`config.mk`:
```
export PLATFORM = asap7
export DESIGN_NAME = fetch_sequencer
export DESIGN_NICKNAME = d
export VERILOG_FILES = /design/src/rtl/fetch_sequencer.sv
export SDC_FILE = /design/constraint.sdc
export NUM_CORES = 1
export LEC_CHECK = 0
export ABC_AREA = 1
export BUFFER_PORTS_ARGS = -buffer_cell BUFx3_ASAP7_75t_R
export CORE_ASPECT_RATIO = 1.4
export CORE_MARGIN = 1
export CORE_UTILIZATION = 48
export CORNER = TC
export DETAILED_ROUTE_END_ITERATION = 7
export PLACE_DENSITY = 0.81
export SLEW_MARGIN = 20
export SYNTH_ARGS = -nofsm -noshare
export SYNTH_HDL_FRONTEND = slang
export SYNTH_SLANG_ARGS = --single-unit
export TNS_END_PERCENT = 20
```
`constraint.sdc`:
```
# times in ps, capacitances in fF
create_clock -name clk -period 370 [get_ports clk]
set_input_delay 18.5 -clock clk [delete_from_list [all_inputs] [get_ports clk]]
set_output_delay 18.5 -clock clk [all_outputs]
set_load 5 [all_outputs]
```
`src/rtl/fetch_sequencer.sv`:
```
// PC / fetch sequencer: issue-or-bubble control, jump-register and branch resolution
// bubbles, memory/downstream stalls, and call-stack occupancy tracking.
// Optional stall-cycle counter enabled by `define FETCH_STALL_COUNT_EN.
module fetch_sequencer #(
  parameter int unsigned DEPTH_BITS = 4,
  parameter int unsigned CNT_WIDTH  = 32
) (
  input  logic                  clk,
  input  logic                  reset,
  input  logic                  imem_ready,
  input  logic                  ext_stall,
  input  logic                  is_jump_reg,
  input  logic                  is_branch,
  input  logic                  push_stack,
  input  logic                  pop_stack,
  input  logic                  branch_taken,
  output logic                  pc_enable,
  output logic                  issue_valid,
  output logic                  flush,
  output logic [2:0]            state,
  output logic [DEPTH_BITS:0]   stack_depth,
  output logic                  stack_overflow,
  output logic                  stack_underflow,
  output logic [CNT_WIDTH-1:0]  stall_cycles
);

  localparam int unsigned DW = DEPTH_BITS + 1;
  localparam logic [DW-1:0] DEPTH_MAX = DW'(1 << DEPTH_BITS);

  typedef enum logic [2:0] {
    ST_RUN      = 3'd0,
    ST_JR_WAIT  = 3'd1,
    ST_BR_WAIT1 = 3'd2,
    ST_BR_WAIT2 = 3'd3,
    ST_MEM_WAIT = 3'd4
  } state_e;

  state_e          state_q, state_d;
  logic [DW-1:0]   depth_q, depth_d;
  logic            ovf_q, ovf_d;
  logic            unf_q, unf_d;

  // State register
  always_ff @(posedge clk or posedge reset) begin
    if (reset) begin
      state_q <= ST_RUN;
    end else begin
      state_q <= state_d;
    end
  end

  // Next-state and fetch control; outputs are forced low while reset is held
  always_comb begin
    state_d     = state_q;
    pc_enable   = 1'b0;
    issue_valid = 1'b0;
    flush       = 1'b0;
    case (state_q)
      ST_RUN: begin
        if (!imem_ready) begin
          state_d = ST_MEM_WAIT;
        end else if (!ext_stall) begin
          pc_enable   = 1'b1;
          issue_valid = 1'b1;
          if (is_jump_reg) begin
            state_d = ST_JR_WAIT;
          end else if (is_branch) begin
            state_d = ST_BR_WAIT1;
          end
        end
      end
      ST_JR_WAIT: begin
        if (!ext_stall) begin
          pc_enable = 1'b1;
          state_d   = ST_RUN;
        end
      end
      ST_BR_WAIT1: begin
        if (!ext_stall) begin
          state_d = ST_BR_WAIT2;
        end
      end
      ST_BR_WAIT2: begin
        if (!ext_stall) begin
          pc_enable = 1'b1;
          flush     = branch_taken;
          state_d   = ST_RUN;
        end
      end
      ST_MEM_WAIT: begin
        if (imem_ready) begin
          state_d = ST_RUN;
        end
      end
      default: begin
        state_d = ST_RUN;
      end
    endcase
    if (reset) begin
      pc_enable   = 1'b0;
      issue_valid = 1'b0;
      flush       = 1'b0;
    end
  end

  // Call-stack occupancy: only issued instructions push or pop
  always_comb begin
    depth_d = depth_q;
    ovf_d   = ovf_q;
    unf_d   = unf_q;
    if (issue_valid) begin
      if (push_stack && !pop_stack) begin
        if (depth_q < DEPTH_MAX) begin
          depth_d = depth_q + DW'(1);
        end else begin
          ovf_d = 1'b1;
        end
      end else if (pop_stack && !push_stack) begin
        if (depth_q != '0) begin
          depth_d = depth_q - DW'(1);
        end else begin
          unf_d = 1'b1;
        end
      end
    end
  end

  always_ff @(posedge clk or posedge reset) begin
    if (reset) begin
      depth_q <= '0;
      ovf_q   <= 1'b0;
      unf_q   <= 1'b0;
    end else begin
      depth_q <= depth_d;
      ovf_q   <= ovf_d;
      unf_q   <= unf_d;
    end
  end

  assign state           = 3'(state_q);
  assign stack_depth     = depth_q;
  assign stack_overflow  = ovf_q;
  assign stack_underflow = unf_q;

`ifdef FETCH_STALL_COUNT_EN
  logic [CNT_WIDTH-1:0] stall_q;

  // Counts every non-issuing cycle out of reset; wraps naturally
  always_ff @(posedge clk or posedge reset) begin
    if (reset) begin
      stall_q <= '0;
    end else if (!issue_valid) begin
      stall_q <= stall_q + CNT_WIDTH'(1);
    end
  end

  assign stall_cycles = stall_q;
`else
  assign stall_cycles = '0;
`endif

endmodule

```
==> results.toml <==
[route]
final_antenna_net_count = 0
route.m4.wl_microns = 26
dr_wl_m3_microns = 144
drcViolationCount = 0
dr.pass1.iters = 2
viasPerCell = 4.63
wl_m2_microns = 70
finalWirelength_microns = 271
vias = 959
wl_per_cell_microns = 1.31
first_iter_violations = 5

[clocking]
clk_pin_slew_ps = 18
cts_tree = "built"
cts_num_sinks = 10
tritoncts.num_buffers = 3
cts_resized = 0
cts_root_buffer = "BUFx2"
postCtsSetupBuffers = 0
cts_max_path_buffers = 2
hold_buffers = 2
insertion_delay_ps = 39
htree_levels = 1

[timing]
rsz0062_at_grt = "no"
tns_ps = 0
setup_violations = 0
hold_viol = 0
tightestPinTransition_ps = 91.1
fin_skew_ps = 2.16
post-route-min-period_ps = 281
drv_slew = 0
fin_crit_sh = 0.760
max_slew_margin = 0.715
max_freq_mhz = 3560

[power]
p_clk_frac = 0.067
sw_frac_of_total = 0.549
switchingPower_uw = 152
vdd_drop_max_mv = 4.90
leakagePower_uw = 0.0111
intPower_uw = 125
p_comb_frac = 0.677
p_per_area_nw_per_um2 = 15200
p_total_uw = 277
pwr-share-seq = 0.257

[setup_path]
critPathMaxFanout = 3
cp.required_ps = 393
path_cells = "INVx1, FAx1, FAx1, NOR3x1, NOR2x2"
crit_type = "flip-flop to flip-flop"
worstPathArrival_ps = 304
critPathLaunchType = "flip-flop"
cp-end-kind = "flip-flop"
reg2reg_from = "stack_depth[0]"
crit_top_cell = "FAx1"
cp_slowest_cell = "DFFASRHQNx1"
startpoint = "stack_depth[0]"
cpLargestDelayFamily = "adder cells"
critPathMaxStageDelay_ps = 72
cp_num_buf_inv = 1

[placement]
dp_hpwl_microns = 247
io_buffers = 21
place_congestion = 0.517

[final_layout]
diodes = 0
final_cell_mix = "32 x TIELOx1, 21 x BUFx3, 14 x INVx1"
layout-drive-gt1-share = 0.296
fin_nets = 172
syn2layout_area_growth_pct = 19.2
fillers = 208
layout_commonest_cell = "TIELOx1"

[synthesis]
ys_warn_count = 1
syn_inst = 126
ys_ff_latch = 10
syn_avg_cell_area_sq_um = 0.121
synth.distinct_cells = 28
seq_area_frac_synth = 0.248
syn_area_sq_um = 15.3

[floorplan]
die_area_sq_um = 58.7
initial_core_util = 0.501
dieHeight_microns = 8.67
io_pins = 54
dieWidth_microns = 6.77
core_area_sq_um = 30.4
rows = 24

[min_path]
worstHoldPathType = "primary input to async pin"

[global_routing]
grt_pass1_vias = 1073
grt_max_degree = 11
grt_pass1_wl_microns = 463
grt_util_all_layers = 0.0636
grt_overflow = 0

[job]
maxCapViolations = 0

[run_status]
status = "completed"
[final cells by class]
| type | instances | area (sq um) | share of cell area |
|---|---|---|---|
| tie | 42 | 1.84 | 0.101 |
| clock buffer | 3 | 0.219 | 0.0120 |
| tap | 48 | 1.40 | 0.0769 |
| sequential | 10 | 3.79 | 0.208 |
| timing repair buffer | 23 | 1.98 | 0.109 |
| multi-input combinational | 62 | 7.98 | 0.438 |
| inverter | 19 | 0.991 | 0.0545 |
[kinds of logic (layout without fill, tap and decap cells)]
kind of cell               Yosys count  in the layout  synth area share
xor gates and xnor gates             5              5            0.0554
DFF                                 10             10             0.248
and+or+nand+nor                     41             41             0.335
other                                2             42           0.00573
buffers and inverters               52             45             0.223
adders and majority gates            2              2            0.0267
AOI/OAI and AO/OA                   14             14             0.105
[synth_stat cells (all sizes together)]
cell type / n / area share
AO21: 2 / 0.011
OAI21: 6 / 0.046
DFFASRHQN: 10 / 0.25
OR3: 2 / 0.011
FA: 2 / 0.027
NOR2: 10 / 0.073
TIELO: 1 / 0.0029
INV: 19 / 0.065
AND5: 1 / 0.0076
AND3: 1 / 0.0057
XOR2: 5 / 0.055
AOI21: 5 / 0.038
NAND3: 5 / 0.061
NOR3: 4 / 0.051
AOI22: 1 / 0.0096
NAND2: 16 / 0.11
AND2: 2 / 0.011
TIEHI: 1 / 0.0029
BUF: 33 / 0.16
[layer usage]
| layer | part of all wire | track usage |
|---|---|---|
| M5 | 0.11 | 0.0415 |
| M6 | 0 | 0 |
| M4 | 0.096 | 0.0285 |
| M3 | 0.53 | 0.135 |
| M7 | 0 | 0 |
| M2 | 0.26 | 0.103 |
[worst min-delay path, stage by stage]
cell	delay, ps
BUFx2	15
BUFx3	17
INVx1	36
[path summary, 6_finish.rpt]
kind,endpoint,slack (ps),cells past startpoint
max,stack_depth[2],89,5
min,state[2],12,3
max reg2reg,stack_depth[2],89,5
min reg2reg,stack_depth[0],68,1
max in group asynchronous,stack_depth[3],335,3
min in group clk,state[2],13,3
[flip-flops by register name, indices dropped and copies added, names as in the netlist]
register and count:
stack_overflow 1, state 3, stack_depth 5, stack_underflow 1
[power groups by stage]
| stage | sequential, uW | combinational [uW] | clock (uW) |
|---|---|---|---|
| finish | 71.1 | 187 | 18.4 |
| global route | 72.4 | 196 | 19.9 |
| CTS | 71.2 | 189 | 18.9 |
| detailed placement | 72.1 | 188 | 0 |
| global placement | 71.5 | 185 | 0 |
| floorplan | 66.4 | 165 | 0 |
[through the flow]
| step | hold slack (ps) | utilization | instance area [sq um] | cells | worst slack [ps] |
|---|---|---|---|---|---|
| after floorplan | 16.2 | - | 17.0 | 166 | 76.4 |
| after global placement | 39.5 | 0.586 | 17.8 | 202 | 95.9 |
| after detailed placement | 40.1 | 0.586 | 17.8 | 202 | 87.0 |
| after CTS | 9.99 | 0.598 | 18.2 | 207 | 87.8 |
| after global routing | 10.9 | 0.598 | 18.2 | 207 | 79.6 |
| final | 12.5 | 0.598 | 18.2 | 207 | 88.9 |
Note: power is estimated with default switching activity, not from simulation.
